### config.mk
export PLATFORM = asap7
export DESIGN_NAME = svm_window_ctrl_flat
export DESIGN_NICKNAME = d
export VERILOG_FILES = /design/src/rtl/svm_ctrl_pkg.sv /design/src/rtl/svm_window_ctrl_if.sv /design/src/rtl/svm_win_addr_gen.sv /design/src/rtl/svm_window_ctrl.sv /design/src/flat_wrapper.sv
export SDC_FILE = /design/constraint.sdc
export NUM_CORES = 1
export LEC_CHECK = 0
export BUFFER_PORTS_ARGS = -buffer_cell BUFx2_ASAP7_75t_R
export CAP_MARGIN = 20
export CORE_MARGIN = 1
export CORE_UTILIZATION = 40
export CORNER = BC
export DETAILED_ROUTE_END_ITERATION = 6
export GPL_ROUTABILITY_DRIVEN = 0
export HOLD_SLACK_MARGIN = 12.0
export SLEW_MARGIN = 20
export SYNTH_ARGS = -nofsm -noshare
export SYNTH_HDL_FRONTEND = slang
export SYNTH_SLANG_ARGS = --single-unit
### constraint.sdc
# times in ps, capacitances in fF
create_clock -name clk -period 600 [get_ports clk]
set_input_delay 30 -clock clk [delete_from_list [all_inputs] [get_ports clk]]
set_output_delay 30 -clock clk [all_outputs]
set_load 5 [all_outputs]
### src/rtl/svm_ctrl_pkg.sv
// Shared types and constants for the SVM sliding-window controller.
package svm_ctrl_pkg;

  typedef enum logic [1:0] {
    IDLE,
    WAIT_RDY,
    ISSUE,
    DRAIN
  } ctrl_state_e;

  // Fixed-point split of the feature words fed to the SVM lanes.
  localparam int FEA_I = 4;
  localparam int FEA_F = 28;

endpackage

### src/rtl/svm_window_ctrl_if.sv
// Block-buffer read / SVM beat / SVM result bus between controller and datapath.
interface svm_window_ctrl_if #(
  parameter int AW   = 9,
  parameter int SW_W = 11
);

  logic            svm_ready;
  logic            rd_en;
  logic [AW-1:0]   rd_addr_a;
  logic [AW-1:0]   rd_addr_b;
  logic [AW-1:0]   rd_addr_c;
  logic [AW-1:0]   rd_addr_d;
  logic            svm_i_valid;
  logic [SW_W-1:0] svm_sw_id;
  logic            res_valid;
  logic            res_is_person;
  logic [SW_W-1:0] res_sw_id;

  modport master (
    input  svm_ready, res_valid, res_is_person, res_sw_id,
    output rd_en, rd_addr_a, rd_addr_b, rd_addr_c, rd_addr_d,
    output svm_i_valid, svm_sw_id
  );

  modport slave (
    output svm_ready, res_valid, res_is_person, res_sw_id,
    input  rd_en, rd_addr_a, rd_addr_b, rd_addr_c, rd_addr_d,
    input  svm_i_valid, svm_sw_id
  );

endinterface

### src/rtl/svm_win_addr_gen.sv
// Window/beat position tracker producing four lane addresses per beat with adders only.
module svm_win_addr_gen #(
  parameter int GRID_W = 16,
  parameter int GRID_H = 32,
  parameter int WIN_W  = 8,
  parameter int WIN_H  = 16,
  parameter int AW     = 9,
  parameter int SW_W   = 11
) (
  input  logic            clk,
  input  logic            rst,
  input  logic            clr_i,
  input  logic            beat_adv_i,
  input  logic            win_adv_i,
  output logic [AW-1:0]   addr_a_o,
  output logic [AW-1:0]   addr_b_o,
  output logic [AW-1:0]   addr_c_o,
  output logic [AW-1:0]   addr_d_o,
  output logic [SW_W-1:0] sw_id_o,
  output logic            last_beat_o,
  output logic            last_win_o
);

  localparam int NWX   = GRID_W - WIN_W + 1;
  localparam int NWIN  = NWX * (GRID_H - WIN_H + 1);
  localparam int BEATS = WIN_W * WIN_H / 4;
  localparam int BW    = $clog2(BEATS) + 1;
  localparam int CW    = $clog2(WIN_W) + 1;
  localparam int XW    = $clog2(NWX) + 1;
  localparam logic [AW-1:0] ROW_JUMP = AW'(GRID_W - WIN_W + 1);

  logic [AW-1:0]   base_q;
  logic [XW-1:0]   wx_q;
  logic [SW_W-1:0] sw_id_q;
  logic [BW-1:0]   beat_q;
  logic [CW-1:0]   col0_q;
  logic [AW-1:0]   off0_q;

  logic [CW-1:0]   lane_col [5];
  logic [AW-1:0]   lane_off [5];

  // Each lane is the previous one stepped by one local block; entry 4 is the next beat's origin.
  always_comb begin
    lane_col[0] = col0_q;
    lane_off[0] = off0_q;
    for (int unsigned j = 0; j < 4; j++) begin
      if (lane_col[j] == CW'(WIN_W - 1)) begin
        lane_col[j+1] = '0;
        lane_off[j+1] = lane_off[j] + ROW_JUMP;
      end else begin
        lane_col[j+1] = lane_col[j] + CW'(1);
        lane_off[j+1] = lane_off[j] + AW'(1);
      end
    end
  end

  always_ff @(posedge clk or posedge rst) begin
    if (rst) begin
      base_q  <= '0;
      wx_q    <= '0;
      sw_id_q <= '0;
      beat_q  <= '0;
      col0_q  <= '0;
      off0_q  <= '0;
    end else if (clr_i) begin
      base_q  <= '0;
      wx_q    <= '0;
      sw_id_q <= '0;
      beat_q  <= '0;
      col0_q  <= '0;
      off0_q  <= '0;
    end else if (win_adv_i) begin
      beat_q  <= '0;
      col0_q  <= '0;
      off0_q  <= '0;
      sw_id_q <= sw_id_q + SW_W'(1);
      if (wx_q == XW'(NWX - 1)) begin
        wx_q   <= '0;
        base_q <= base_q + AW'(WIN_W);
      end else begin
        wx_q   <= wx_q + XW'(1);
        base_q <= base_q + AW'(1);
      end
    end else if (beat_adv_i) begin
      beat_q <= beat_q + BW'(1);
      col0_q <= lane_col[4];
      off0_q <= lane_off[4];
    end
  end

  assign addr_a_o    = base_q + lane_off[0];
  assign addr_b_o    = base_q + lane_off[1];
  assign addr_c_o    = base_q + lane_off[2];
  assign addr_d_o    = base_q + lane_off[3];
  assign sw_id_o     = sw_id_q;
  assign last_beat_o = (beat_q == BW'(BEATS - 1));
  assign last_win_o  = (sw_id_q == SW_W'(NWIN - 1));

endmodule

### src/rtl/svm_window_ctrl.sv
// Sliding-window scan controller feeding block-buffer reads and SVM beats.
// Optional SVM_CTRL_PERF_EN adds a saturating stall_cnt output.
module svm_window_ctrl
  import svm_ctrl_pkg::*;
#(
  parameter int GRID_W = 16,
  parameter int GRID_H = 32,
  parameter int WIN_W  = 8,
  parameter int WIN_H  = 16,
  parameter int SW_W   = 11,
  parameter int AW     = 9
) (
  input  logic            clk,
  input  logic            rst,
  input  logic            start,
  output logic            busy,
  output logic            frame_done,
  output logic            det_valid,
  output logic [SW_W-1:0] det_sw_id,
  output logic [SW_W:0]   det_cnt,
  svm_window_ctrl_if.master bus
`ifdef SVM_CTRL_PERF_EN
  ,
  output logic [15:0]     stall_cnt
`endif
);

  localparam int NWIN = (GRID_W - WIN_W + 1) * (GRID_H - WIN_H + 1);
  localparam logic [SW_W:0] NWIN_C = (SW_W + 1)'(NWIN);

  ctrl_state_e state_q, state_d;

  logic            clr, beat_adv, win_adv;
  logic            last_beat, last_win;
  logic            rd_en, start_acc, res_done, hit;
  logic [AW-1:0]   addr_a, addr_b, addr_c, addr_d;
  logic [SW_W-1:0] sw_id;

  logic            vld_q;
  logic [SW_W-1:0] vld_id_q;
  logic [SW_W:0]   res_cnt_q;
  logic            det_valid_q;
  logic [SW_W-1:0] det_sw_id_q;
  logic [SW_W:0]   det_cnt_q;

  svm_win_addr_gen #(
    .GRID_W (GRID_W),
    .GRID_H (GRID_H),
    .WIN_W  (WIN_W),
    .WIN_H  (WIN_H),
    .AW     (AW),
    .SW_W   (SW_W)
  ) u_addr (
    .clk         (clk),
    .rst         (rst),
    .clr_i       (clr),
    .beat_adv_i  (beat_adv),
    .win_adv_i   (win_adv),
    .addr_a_o    (addr_a),
    .addr_b_o    (addr_b),
    .addr_c_o    (addr_c),
    .addr_d_o    (addr_d),
    .sw_id_o     (sw_id),
    .last_beat_o (last_beat),
    .last_win_o  (last_win)
  );

  assign start_acc = start && (state_q == IDLE);
  assign res_done  = (res_cnt_q >= NWIN_C);
  assign hit       = bus.res_valid && bus.res_is_person;

  always_comb begin
    state_d  = state_q;
    clr      = 1'b0;
    beat_adv = 1'b0;
    win_adv  = 1'b0;
    case (state_q)
      IDLE: begin
        if (start) begin
          clr     = 1'b1;
          state_d = WAIT_RDY;
        end
      end
      WAIT_RDY: begin
        if (bus.svm_ready) state_d = ISSUE;
      end
      ISSUE: begin
        if (!last_beat) begin
          beat_adv = 1'b1;
        end else if (last_win) begin
          state_d = DRAIN;
        end else begin
          win_adv = 1'b1;
          state_d = WAIT_RDY;
        end
      end
      DRAIN: begin
        if (res_done) state_d = IDLE;
      end
      default: state_d = IDLE;
    endcase
  end

  always_ff @(posedge clk or posedge rst) begin
    if (rst) state_q <= IDLE;
    else     state_q <= state_d;
  end

  // The beat tag trails rd_en by one cycle to line up with the buffer read data.
  always_ff @(posedge clk or posedge rst) begin
    if (rst) begin
      vld_q    <= 1'b0;
      vld_id_q <= '0;
    end else begin
      vld_q    <= rd_en;
      vld_id_q <= sw_id;
    end
  end

  // Result counter saturates at the window total so a frame end is never missed.
  always_ff @(posedge clk or posedge rst) begin
    if (rst) begin
      res_cnt_q   <= '0;
      det_valid_q <= 1'b0;
      det_sw_id_q <= '0;
      det_cnt_q   <= '0;
    end else begin
      det_valid_q <= hit;
      if (hit) det_sw_id_q <= bus.res_sw_id;
      if (start_acc) begin
        res_cnt_q <= '0;
        det_cnt_q <= '0;
      end else begin
        if (bus.res_valid && !res_done) res_cnt_q <= res_cnt_q + (SW_W + 1)'(1);
        if (hit) det_cnt_q <= det_cnt_q + (SW_W + 1)'(1);
      end
    end
  end

`ifdef SVM_CTRL_PERF_EN
  logic [15:0] stall_cnt_q;

  always_ff @(posedge clk or posedge rst) begin
    if (rst) begin
      stall_cnt_q <= '0;
    end else if (start_acc) begin
      stall_cnt_q <= '0;
    end else if (state_q == WAIT_RDY && !bus.svm_ready && stall_cnt_q != '1) begin
      stall_cnt_q <= stall_cnt_q + 16'd1;
    end
  end

  assign stall_cnt = stall_cnt_q;
`endif

  assign rd_en           = (state_q == ISSUE);
  assign bus.rd_en       = rd_en;
  assign bus.rd_addr_a   = rd_en ? addr_a : '0;
  assign bus.rd_addr_b   = rd_en ? addr_b : '0;
  assign bus.rd_addr_c   = rd_en ? addr_c : '0;
  assign bus.rd_addr_d   = rd_en ? addr_d : '0;
  assign bus.svm_i_valid = vld_q;
  assign bus.svm_sw_id   = vld_id_q;

  assign busy       = (state_q != IDLE);
  assign frame_done = (state_q == DRAIN) && res_done;
  assign det_valid  = det_valid_q;
  assign det_sw_id  = det_sw_id_q;
  assign det_cnt    = det_cnt_q;

endmodule

### src/flat_wrapper.sv
// flat-port wrapper written by rule: the top's interface ports become plain ports
module svm_window_ctrl_flat import svm_ctrl_pkg::*;
#(
  parameter int GRID_W = 16,
  parameter int GRID_H = 32,
  parameter int WIN_W  = 8,
  parameter int WIN_H  = 16,
  parameter int SW_W   = 11,
  parameter int AW     = 9
)
  (clk, rst, start, busy, frame_done, det_valid, det_sw_id, det_cnt, bus_svm_ready, bus_res_valid, bus_res_is_person, bus_res_sw_id, bus_rd_en, bus_rd_addr_a, bus_rd_addr_b, bus_rd_addr_c, bus_rd_addr_d, bus_svm_i_valid, bus_svm_sw_id);
  svm_window_ctrl_if #(.AW(AW), .SW_W(SW_W)) bus_i ();
  input  logic clk;
  input  logic rst;
  input  logic start;
  output logic busy;
  output logic frame_done;
  output logic det_valid;
  output logic [SW_W-1:0] det_sw_id;
  output logic [SW_W:0] det_cnt;
  input wire logic [$bits(bus_i.svm_ready)-1:0] bus_svm_ready;
  input wire logic [$bits(bus_i.res_valid)-1:0] bus_res_valid;
  input wire logic [$bits(bus_i.res_is_person)-1:0] bus_res_is_person;
  input wire logic [$bits(bus_i.res_sw_id)-1:0] bus_res_sw_id;
  output wire logic [$bits(bus_i.rd_en)-1:0] bus_rd_en;
  output wire logic [$bits(bus_i.rd_addr_a)-1:0] bus_rd_addr_a;
  output wire logic [$bits(bus_i.rd_addr_b)-1:0] bus_rd_addr_b;
  output wire logic [$bits(bus_i.rd_addr_c)-1:0] bus_rd_addr_c;
  output wire logic [$bits(bus_i.rd_addr_d)-1:0] bus_rd_addr_d;
  output wire logic [$bits(bus_i.svm_i_valid)-1:0] bus_svm_i_valid;
  output wire logic [$bits(bus_i.svm_sw_id)-1:0] bus_svm_sw_id;
  assign bus_i.svm_ready = bus_svm_ready;
  assign bus_i.res_valid = bus_res_valid;
  assign bus_i.res_is_person = bus_res_is_person;
  assign bus_i.res_sw_id = bus_res_sw_id;
  assign bus_rd_en = bus_i.rd_en;
  assign bus_rd_addr_a = bus_i.rd_addr_a;
  assign bus_rd_addr_b = bus_i.rd_addr_b;
  assign bus_rd_addr_c = bus_i.rd_addr_c;
  assign bus_rd_addr_d = bus_i.rd_addr_d;
  assign bus_svm_i_valid = bus_i.svm_i_valid;
  assign bus_svm_sw_id = bus_i.svm_sw_id;
  svm_window_ctrl #(.GRID_W(GRID_W), .GRID_H(GRID_H), .WIN_W(WIN_W), .WIN_H(WIN_H), .SW_W(SW_W), .AW(AW)) u_core (.clk(clk), .rst(rst), .start(start), .busy(busy), .frame_done(frame_done), .det_valid(det_valid), .det_sw_id(det_sw_id), .det_cnt(det_cnt), .bus(bus_i));
endmodule
; Word level (Yosys, flattened, before mapping)
; Index checks and enable logic that the tools add are counted.
[op_classes]
shifts = 0
n_div = 0
n_mux = 46
mul = 0
eq_ne = 14
add_sub_neg = 23
n_lt_le_gt_ge = 1
bitwise = 0
n_reduce_logical = 12
[op_table]
columns = cell, n
row1 = $mux W9, 14
row2 = $mux W12, 4
row3 = $add A9 B1 Y9 const B, 5
row4 = $add A9 B4 Y9 const B, 5
row5 = $add A9 B9 Y9, 4
row6 = $mux W4, 7
row7 = $add A12 B1 Y12 const B, 2
row8 = $mux W11, 2
row9 = $mux W6, 3
row10 = $add A4 B1 Y4 const B, 4
row11 = $eq A4 B3 Y1 const B, 4
row12 = $mux W5, 3
row13 = $ge A12 B8 Y1 const B, 1
row14 = $add A11 B1 Y11 const B, 1
row15 = $eq A11 B8 Y1 const B, 1
row16 = $mux W2, 5
row17 = $pmux W2 S4, 1
row18 = $reduce_bool A2 Y1, 4
row19 = $mux W1, 7
row20 = $add A6 B1 Y6 const B, 1
row21 = $eq A6 B5 Y1 const B, 1
row22 = $add A5 B1 Y5 const B, 1
row23 = $eq A5 B4 Y1 const B, 1
row24 = $eq A2 B2 Y1 const B, 2
row25 = other kinds (8), 13
[totals]
output_inout_bits = 75
mem_bits_ro = 0
register_bits = 94
latch_bits = 0
input_bits = 17
memories = 0
mem_bits_rw = 0
word_cells = 109

; Logic depth before layout (Yosys ltp)
; Gate-level depths: netlist of run 1.
[logic_depth]
ltp_word = 11
ltp_mapped = 16
mapped_depth_nobuf = 15

; Hierarchy
; A second synthesis of run 1 with hierarchy kept.
[hier_totals]
hier_cells = 640
area_unflattened_um2 = 86.766
[modules_own_cells]
columns = module, area_per_inst_um2, n_inst, cells_per_inst
row1 = svm_win_addr_gen, 50.534, 1, 379
row2 = svm_window_ctrl, 36.231, 1, 261

; Least setup slack after synthesis of run 1
; No wires, ideal clock.
[synth_path]
kind = flip-flop to output port
startpoint = reg u_core.u_addr.col0_q[3]
endpoint = out bus_rd_addr_d[8]
stages_incl_launch_ff = 15
slack_ps = 96.0
arrival_time_ps = 474.0
cell_sequence = DFFASRHQNx1 -> INVx1 -> OR4x1 -> FAx1 -> INVx1 -> FAx1 -> INVx1 -> FAx1 -> FAx1 -> MAJx2 -> AO33x2 -> MAJx2 -> MAJx2 -> XNOR2x2 -> AND2x2
[synth_via]
elab_chain_len = 8
elab_cells_between_ends = 16
cone_classes = 7 x add/sub / 3 x eq/ne / 6 x mux
[synth_rtl]
columns = item, line_no
row1 = from (decl), svm_win_addr_gen.sv:36  ; logic [CW-1:0] col0_q;
row2 = from (signal assigned), svm_win_addr_gen.sv:86  ; col0_q <= lane_col[4];
row3 = $eq A4 B3 Y1 / $add A4 B1 Y4 (equally long branches), "svm_win_addr_gen.sv:47, svm_win_addr_gen.sv:51"
row4 = $mux W9 / $mux W4 (equally long branches), svm_win_addr_gen.sv:47  ; if (lane_col[j] == CW'(WIN_W - 1)) begin
row5 = "$add A9 B1 Y9, or another cell as far along", svm_win_addr_gen.sv:52  ; lane_off[j+1] = lane_off[j] + AW'(1);
row6 = $mux W9 / $mux W4 (equally long branches), svm_win_addr_gen.sv:47
row7 = "$add A9 B1 Y9, or another cell as far along", svm_win_addr_gen.sv:52
row8 = $mux W9 *, svm_win_addr_gen.sv:47
row9 = $add A9 B9 Y9 *, svm_win_addr_gen.sv:94  ; assign addr_d_o = base_q + lane_off[3];
row10 = $mux W9 *, svm_window_ctrl.sv:161  ; assign bus.rd_addr_d = rd_en ? addr_d : '0;
row11 = to (decl), flat_wrapper.sv:29  ; output wire logic [$bits(bus_i.rd_addr_d)-1:0] bus_rd_addr_d;
; Every way passes the cells marked *; elsewhere a longest branch is shown, timed or not.

; Final worst setup path of run 1
; Same ends and word-level chain as after synthesis.

==> metrics, run 1 <==
core area=200.9 sq um; Hold WS=between 10 and 15 ps; Seq cells post-synth=93; Iter 0 DRT Violations=168; Pleak=approximately 53 nW; Syn. warnings=1; CTS H-tree depth=3; CTS tree=done; Clock Tree Root=BUFx4; commonest non-fill, non-tap cell in the layout=BUFx2; Core Rows=52; first-pass GRT wire length=2628 um; WP data required=570 ps; CTS max path bufs=2; cts bufs inserted=9; status=finished, final reports clean; period utilization=0.9542; P per Cell Area=7582 nW/um^2; # fillers=1,078; most frequent cells in the layout=BUFx2, TIEHIx1, DFFASRHQNx1; Setup crit end kind=output port; Unique masters post-synth=32; Final setup violation count=0; Hold Path Class=in2reg; Antenna diodes=0; CP Buf/Inv Count=5; sequential area share after synthesis=0.4267; worst skew pair latency=around 51 ps; DRT Wirelength=1612 um; Remaining Overflow, GRT=0; Die Y=roughly 16 um; Initial Utilization=0.4112; max-slew violations=0; slowest CP cell=FAx1; # port buffers=91; Tot GR Track Use=0.07482; Die ar.=268.0 sq um; remaining antenna violation count after routing=0; RSZ-0062 raised after global routing=false; Min Clock Period, post-route=~570 ps; P&R area growth vs syn=20.59%; Setup Skew=5.211 ps; worst-path fanout max=10; dpl cell area=95.21 sq um; vias in the first global route=5,368; via/cell ratio=around 6.3; clock tree sinks=93; CP Cell Sequence=INVx1, OR4x1, FAx1, INVx1, FAx1, INVx1, FAx1, BUFx3, MAJx2, NOR2x1, OR4x1, AO33x2, MAJx2, MAJx2, XNOR2x2, AND2x2, BUFx2; layout cell share with drive strength beyond 1=0.3707; Syn Area/Cell=0.1420 sq um; final hold vios=0; largest net degree at the start of global routing=55; via count=5,670; Syn Inst Count=582; Slew @ Worst Pin=158.0 ps; Rel. slew slack=0.5061; Clk pin slew, worst setup/hold paths=between 20 and 25 ps; HPWL Detailed=1187 um; DR WL/cell=1.797 um; TNS Setup=0 ps; post-route cell area=99.64 sq um; Top Ports=92; crit-path leading delay family=adder cells; DR pass1 iterations=4; Worst setup SP type=register; CP max stage delay=72 ps; post-cts sizing count=0; Fmax=approximately 1700 MHz; Post-Syn Area=82.63 sq um; Max rail drop VDD=0.002631 V; Post-route DRC=0; M4 Routed Length=141 um; nets=832; Top Metal Used=M5; width of the die=16.37 um; WL M3=between 800 and 900 um; CP Data Arrival Time=542 ps; max_cap viols=0; WS Path Type=reg2out; M2 WL=about 620 um
==> synth_stat cells (all sizes together) <==
cell,number,area (sq um)
OA21,16,1.633
OAI21,12,1.400
AND2,34,2.974
MAJ,6,0.7873
AOI21,2,0.2333
AO32,3,0.3499
AO21,18,1.575
AO31,1,0.2333
XOR2,14,2.245
XNOR2,32,5.132
OR3,28,2.595
AO33,1,0.1458
OR4,7,0.7144
TIEHI,1,0.04374
OAI22,3,0.4374
NAND2,30,2.624
OA31,1,0.2187
AND4,6,0.6124
OR5,4,0.4666
AND3,57,4.986
FA,27,5.511
OA33,1,0.1458
OA211,9,1.050
BUF,25,1.823
OR2,30,2.683
NOR2,28,2.449
NOR3,2,0.3208
INV,91,3.980
DFFASRHQN,93,35.25
==> routing by layer <==
| layer | GRT usage | vias up |
|---|---|---|
| M1 | - | 2119 |
| M2 | 0.1716 | 3204 |
| M3 | 0.1525 | 292 |
| M4 | 0.02480 | 55 |
| M5 | 0.01685 | 0 |
| M6 | 0 | 0 |
| M7 | 0 | - |
==> worst min-delay path: cells and delay by family <==
kind,cells,cell delay (ps)
buffers and inverters,2,23
AND/OR/NAND/NOR,1,15
AO/OA/AOI/OAI,1,11
==> path summary, 6_finish.rpt <==
path / cells after the start / from / to / slack [ps]
min in group asynchronous: 3 / rst / u_core.det_sw_id[3] / 16
worst min register to register: 1 / u_core.u_addr.sw_id_o[10] / u_core.bus.svm_sw_id[10] / 37
worst max register to register: 16 / u_core.u_addr.col0_q[3] / u_core.u_addr.off0_q[8] / 130
worst min-delay path: 4 / bus_res_sw_id[0] / u_core.det_sw_id[0] / 15
max in group asynchronous: 4 / rst / u_core.u_addr.sw_id_o[2] / 461
worst max-delay path: 17 / u_core.u_addr.col0_q[3] / bus_rd_addr_d[8] / 28
==> cell families (layout without fill, tap and decap cells) <==
kind of cell | count (synthesis) | count (layout) | synth area share
AND/OR/NAND/NOR | 226 | 226 | 0.2472
buffers and inverters | 116 | 233 | 0.07023
flip-flops | 93 | 93 | 0.4267
AO/OA/AOI/OAI | 67 | 67 | 0.08982
XOR/XNOR | 46 | 46 | 0.08929
adder cells (fa/ha/maj) | 33 | 33 | 0.07623
other | 1 | 95 | 0.0005294
==> state kept, by name, summed over array words and instances (netlist names), 6 cells and up <==
| signal | cells |
|---|---|
| u_core.u_addr.off0_q | 8 |
| u_core.u_addr.sw_id_o | 11 |
| u_core.bus.svm_sw_id | 11 |
| u_core.res_cnt_q | 12 |
| u_core.det_cnt | 12 |
| u_core.u_addr.beat_q | 6 |
| u_core.det_sw_id | 11 |
| u_core.u_addr.base_q | 9 |
==> metrics by stage <==
step	setup WS [ps]	total power, mW	std cells	util
final	27.51	0.7554	897	0.4959
after global routing	1.945	0.7840	897	0.4959
after CTS	28.25	0.7588	888	0.4927
after detailed placement	18.28	0.6013	853	0.4739
after global placement	28.71	0.5992	853	0.4739
after floorplan	95.96	0.5424	676	-
==> where the power goes <==
group / internal (mW) / switching, mW / total, mW
Combinational: 0.153 / 0.208 / 0.361
Sequential: 0.192 / 0.0467 / 0.239
Clock: 0.0633 / 0.0922 / 0.155
Total: 0.408 / 0.347 / 0.755
==> what timing repair did <==
action	CTS	global route
setup buffers	4	0
endpoints found under the setup margin	4	0
endpoints found under the hold margin	27	9
hold buffers	15	9
==> cell type report <==
| cell class | instances | area (sq um) | share of cell area |
|---|---|---|---|
| Clock inverter | 5 | 1.006 | 0.01010 |
| Clock buffer | 11 | 1.327 | 0.01332 |
| Tap cell | 104 | 3.033 | 0.03044 |
| Sequential cell | 93 | 35.25 | 0.3538 |
| Inverter | 91 | 3.995 | 0.04009 |
| Tie cell | 95 | 4.155 | 0.04170 |
| Timing Repair Buffer | 126 | 9.346 | 0.09380 |
| Multi-Input combinational cell | 372 | 41.52 | 0.4167 |
(Power assumes the default switching activity.)
==> inputs of run 2 (changes only) <==
CTS_BUF_LIST = BUFx16f_ASAP7_75t_R   (was not set)
==> run 2 against run 1 <==
Global-route usage barely moved. Wire length fell by 0.56%. Non-clock buffer count fell by 23. Critical endpoint unchanged. Total power rose by 13%. Combinational power barely moved. Critical path depth did not move. Clock skew fell by 0.37 ps. Core utilization did not move.
==> metrics, run 2 (synthesis gave the netlist of run 1 again) <==
DRT Wirelength=1603 um (was 1612 um); cts bufs inserted=9 (unchanged); worst skew pair latency=40 ps (was 51 ps); core area=200.9 sq um (unchanged); Pleak=53.73 nW (was 52.79 nW); Die ar.=268.0 sq um (unchanged); CP Capture Point=bus_rd_addr_d[8] (unchanged); Hold Path Class=in2reg (unchanged); total power draw=0.8523 mW (was 0.7554 mW); Die Y=16.37 um (unchanged); Worst R2R Path Depth=16 (unchanged); width of the die=16.37 um (unchanged); largest net degree at the start of global routing=55 (unchanged); M4 Routed Length=132 um (was 141 um); Finished Layout Cells=874 (was 897); TNS Setup=0 ps (unchanged); Worst setup SP type=register (unchanged); most frequent cells in the layout=TIEHIx1, DFFASRHQNx1, BUFx2 (was BUFx2, TIEHIx1, DFFASRHQNx1); worst-path fanout max=10 (unchanged); CTS tree=done (unchanged); nets=809 (was 832); post-cts sizing count=0 (unchanged); Tot GR Track Use=0.07477 (was 0.07482); DP Cell Count=853 (unchanged); clock tree sinks=93 (unchanged); # port buffers=91 (unchanged); Max rail drop VDD=0.002369 V (was 0.002631 V); Antenna diodes=0 (unchanged); commonest non-fill, non-tap cell in the layout=TIEHIx1 (was BUFx2); max_cap viols=0 (unchanged); Iter 0 DRT Violations=145 (was 168); Core Rows=52 (unchanged); Setup crit end kind=output port (unchanged); Clk pin slew, worst setup/hold paths=13 ps (was 24 ps); Rel. slew slack=0.4841 (was 0.5061); post-route setup slack=40.76 ps (was 27.51 ps); Slew @ Worst Pin=165.1 ps (was 158.0 ps); via/cell ratio=6.352 (was 6.321); period utilization=0.9321 (was 0.9542); via count=5,552 (was 5,670); Reg2Reg Setup Slack=129 ps (was 130 ps); Fmax=1788 MHz (was 1747 MHz); WL M3=799 um (was 809 um); remaining antenna violation count after routing=0 (unchanged); Final setup violation count=0 (unchanged); HPWL Detailed=1187 um (unchanged); max-slew violations=0 (unchanged); CTS max path bufs=2 (unchanged); RSZ-0062 raised after global routing=false (unchanged); P per Cell Area=8553 nW/um^2 (was 7582 nW/um^2); first-pass GRT wire length=2619 um (was 2628 um); Remaining Overflow, GRT=0 (unchanged); WS Path Type=reg2out (unchanged); Setup WS pre-CTS=18.28 ps (unchanged); M2 WL=626 um (was 619 um); Initial Utilization=0.4112 (unchanged); DR pass1 iterations=4 (unchanged); P&R area growth vs syn=20.59% (unchanged); Setup Skew=4.840 ps (was 5.211 ps); DR WL/cell=1.834 um (was 1.797 um); CTS H-tree depth=3 (unchanged); Min Clock Period, post-route=559.2 ps (was 572.5 ps); Top Ports=92 (unchanged); reg-to-reg endpoint=u_core.u_addr.off0_q[8] (unchanged); Crit. Startpoint=u_core.u_addr.col0_q[3] (unchanged); Clock Tree Root=BUFx16f (was BUFx4); WP data required=570 ps (about the same); reg2reg start=u_core.u_addr.col0_q[3] (unchanged); status=finished, final reports clean (unchanged); final hold vios=0 (unchanged); vias in the first global route=5,338 (was 5,368); CP Data Arrival Time=529 ps (was 542 ps); Post-route DRC=0 (unchanged); layout cell share with drive strength beyond 1=0.3519 (was 0.3707)
## run 2: per-stage QoR
step	util	instance area, sq um	hold WS (ps)
final	0.4959	99.64	14.06
after global routing	0.4959	99.64	13.06
after CTS	0.4959	99.64	13.25
after detailed placement	0.4739	95.21	39.97
after global placement	0.4739	95.21	39.77
after floorplan	-	86.74	37.81
## run 2: worst min path at each step
stage	startpoint	cells after the start	end	slack (ps)
6_report	bus_res_sw_id[9]	3	u_core.det_sw_id[9]	14
5_1_grt	bus_res_sw_id[8]	3	u_core.det_sw_id[8]	13
4_1_cts	bus_res_sw_id[6]	3	u_core.det_sw_id[6]	13
3_5_place_dp	u_core.res_cnt_q[9]	1	u_core.res_cnt_q[9]	40
3_3_place_gp	u_core.res_cnt_q[11]	1	u_core.res_cnt_q[11]	40
2_1_floorplan	u_core.u_addr.sw_id_o[10]	1	u_core.bus.svm_sw_id[10]	38
## run 2: cell type report
class | instances | area (sq um)
Clock buffer | 9 | 2.887
Clock inverter | 7 | 1.123
Fill cell | 1079 | 101.3
Inverter | 91 | 3.995
Multi-Input combinational cell | 372 | 41.52
Sequential cell | 93 | 35.25
Tap cell | 104 | 3.033
Tie cell | 95 | 4.155
Timing Repair Buffer | 103 | 7.669
## run 2: critical path: stages (launching register included)
cell	delay [ps]
DFFASRHQNx1	42
INVx1	13
OR4x1	32
FAx1	48
INVx1	17
FAx1	72
INVx1	21
FAx1	27
BUFx3	27
MAJx2	22
NOR2x1	10
OR4x1	29
AO33x2	32
MAJx2	21
MAJx2	20
XNOR2x2	21
AND2x2	14
BUFx2	19
## run 2: repair_timing
item | in CTS | in global routing
setup endpoints to repair | 2 | 0
setup buffers | 4 | 0
hold buffers | 1 | 0
endpoints found under the hold margin | 1 | 0
## run 2: report_power, final
| part | internal [mW] | total (mW) | switching, mW |
|---|---|---|---|
| clock | 0.145 | 0.253 | 0.108 |
| sequential | 0.194 | 0.241 | 0.0466 |
| combinational | 0.151 | 0.358 | 0.208 |
| total | 0.490 | 0.852 | 0.362 |
## run 2: per-layer routing
metal  global-route usage  share of wire
M2                 0.1713           0.39
M3                 0.1520           0.50
M4                0.02451          0.082
M5                0.01777          0.027
M6                      0              0
M7                      0              0
==> inputs of run 3 (changes only) <==
CORE_ASPECT_RATIO = 1.25   (was not set)
CTS_CLUSTER_DIAMETER = 30   (was not set)
REMOVE_ABC_BUFFERS = 1   (was not set)
==> run 3 against run 2 <==
Cell count up 1.0%. Critical path type unchanged. Setup slack got worse by 5.4 ps. Combinational power rose by 1%. Global-route usage down 0.39 points. Maximum frequency down 0.96%. Clock power down 6%. Largest power group unchanged. Die area increased by 0.13%.
==> metrics, run 3 (synthesis gave the netlist of run 1 again) <==
status=finished, final reports clean (unchanged); Tot GR Track Use=0.07087 (was 0.07477); Hold Path End=u_core.state_q[0] (was u_core.det_sw_id[9]); CTS tree=done (unchanged); via count=5,515 (was 5,552); CTS max path bufs=2 (unchanged); Reg2Reg Setup Slack=148 ps (was 129 ps); Hold Path Class=in2reg (unchanged); Remaining Overflow, GRT=0 (unchanged); Clk pin slew, worst setup/hold paths=10 ps (was 13 ps); max_cap viols=0 (unchanged); cts bufs inserted=9 (unchanged); min-delay src=bus_svm_ready (was bus_res_sw_id[9]); reg2reg start=u_core.u_addr.col0_q[3] (unchanged); CP max stage delay=75 ps (was 72 ps); CP Data Arrival Time=535 ps (was 529 ps); total power draw=0.8312 mW (was 0.8523 mW); Final setup violation count=0 (unchanged); Worst R2R Path Depth=13 (was 16); WS Path Type=reg2out (unchanged); WP data required=570 ps (about the same); Core Rows=59 (was 52); commonest non-fill, non-tap cell in the layout=TIEHIx1 (unchanged); vias in the first global route=5,487 (was 5,338); CP Buf/Inv Count=4 (was 5); Min Clock Period, post-route=564.7 ps (was 559.2 ps); Slew @ Worst Pin=148.4 ps (was 165.1 ps); DP Cell Count=864 (was 853); DR WL/cell=1.721 um (was 1.834 um); Fmax=1771 MHz (was 1788 MHz); width of the die=14.85 um (was 16.37 um); RSZ-0062 raised after global routing=false (unchanged); HPWL Detailed=1158 um (was 1187 um); Setup crit end kind=output port (unchanged); via/cell ratio=6.246 (was 6.352); most frequent cells in the layout=TIEHIx1, DFFASRHQNx1, INVx1, BUFx2, AND3x1 (was TIEHIx1, DFFASRHQNx1, BUFx2); # fillers=1,093 (was 1,079); layout cell share with drive strength beyond 1=0.3464 (was 0.3519); remaining antenna violation count after routing=0 (unchanged); largest net degree at the start of global routing=55 (unchanged); Hold Path Depth=3 (unchanged); reg-to-reg endpoint=u_core.u_addr.off0_q[8] (unchanged); nets=804 (was 809); final hold vios=0 (unchanged); Finished Layout Cells=883 (was 874); critical path depth=15 (was 17); Clock Tree Root=BUFx16f (unchanged); Setup Skew=3.761 ps (was 4.840 ps); crit-path leading delay family=adder cells (unchanged); clock tree sinks=93 (unchanged); Top cell by count, worst path=FAx1; Max rail drop VDD=0.002525 V (was 0.002369 V); period utilization=0.9411 (was 0.9321); max-slew violations=0 (unchanged); Die ar.=268.4 sq um (was 268.0 sq um); Iter 0 DRT Violations=118 (was 145); P&R area growth vs syn=19.85% (was 20.59%); DRT Wirelength=1520 um (was 1603 um); post-cts sizing count=0 (unchanged); Pleak=53.13 nW (was 53.73 nW); area of the multi-input gates=41.52 sq um (unchanged); Die Y=18.07 um (was 16.37 um); worst skew pair latency=39 ps (was 40 ps); Rel. slew slack=0.5362 (was 0.4841); # port buffers=91 (unchanged); core area=203.9 sq um (was 200.9 sq um); FF/Latch Area=35.25 sq um (unchanged); CP Cell Sequence=INVx1, OR4x1, FAx1, INVx1, FAx1, INVx1, FAx1, FAx1, MAJx2, AO33x2, MAJx2, MAJx2, XNOR2x2, AND2x2, BUFx2 (was INVx1, OR4x1, FAx1, INVx1, FAx1, INVx1, FAx1, BUFx3, MAJx2, NOR2x1, OR4x1, AO33x2, MAJx2, MAJx2, XNOR2x2, AND2x2, BUFx2); Top Ports=92 (unchanged); slowest CP cell=FAx1 (unchanged); Antenna diodes=0 (unchanged); Post-route DRC=0 (unchanged); first-pass GRT wire length=2510 um (was 2619 um); P per Cell Area=8394 nW/um^2 (was 8553 nW/um^2); Initial Utilization=0.4053 (was 0.4112); Worst setup SP type=register (unchanged); CTS Hold Bufs=0 (was 1); DR pass1 iterations=3 (was 4); worst-path fanout max=4 (was 10); CTS H-tree depth=3 (unchanged)
-- run 3: layout make-up --
cell class | count | share of cell area
repair buffers | 98 | 0.07317
inverters | 91 | 0.04034
clock buffers | 9 | 0.02915
clock inverters | 7 | 0.005300
flip-flops and latches | 93 | 0.3560
multi-input cells | 372 | 0.4193
tie cells | 95 | 0.04196
well taps | 118 | 0.03475
-- run 3: tightest hold or removal path, stage by stage --
cell and delay, ps:
BUFx2 13, AOI21x1 6, AO21x1 14
-- run 3: through the flow --
step                worst slack [ps]  utilization  hold WS, ps  TNS [ps]  area, sq um
floorplan                     -21.23            -        37.81    -30.68        84.91
global placement               20.58       0.4677        39.45         0        95.35
detailed placement             10.63       0.4677        40.19         0        95.35
CTS                            31.18       0.4857        13.63         0        99.03
global route                   7.975       0.4857        13.72         0        99.03
finish                         35.32       0.4857        15.38         0        99.03
-- run 3: worst max-delay path by stage --
stage	start	end	slack (ps)
after CTS	u_core.u_addr.col0_q[3]	bus_rd_addr_d[8]	31
after global routing	u_core.u_addr.col0_q[3]	bus_rd_addr_d[8]	8
after detailed placement	u_core.u_addr.col0_q[3]	bus_rd_addr_d[8]	11
after global placement	u_core.u_addr.col0_q[3]	bus_rd_addr_d[8]	21
final	u_core.u_addr.col0_q[3]	bus_rd_addr_d[8]	35
after floorplan	u_core.u_addr.col0_q[3]	bus_rd_addr_d[8]	-21
-- run 3: metal layers --
layer  global-route usage  vias up  wire length (um)
M1                      -     2064                 -
M2                 0.1420     3139               546
M3                 0.1582      263               814
M4                0.02189       49               110
M5                0.02236        0                48
M6                      0        0                 0
M7                      0        -                 0
-- run 3: what timing repair did --
item / in CTS / in global routing
setup buffers: 3 / 0
hold endpoints to repair: 0 / 0
endpoints found under the setup margin: 3 / 0
-- run 3: power breakdown --
group	switching, mW	internal [mW]
Sequential	0.0363	0.194
Combinational	0.216	0.146
Clock	0.0965	0.142
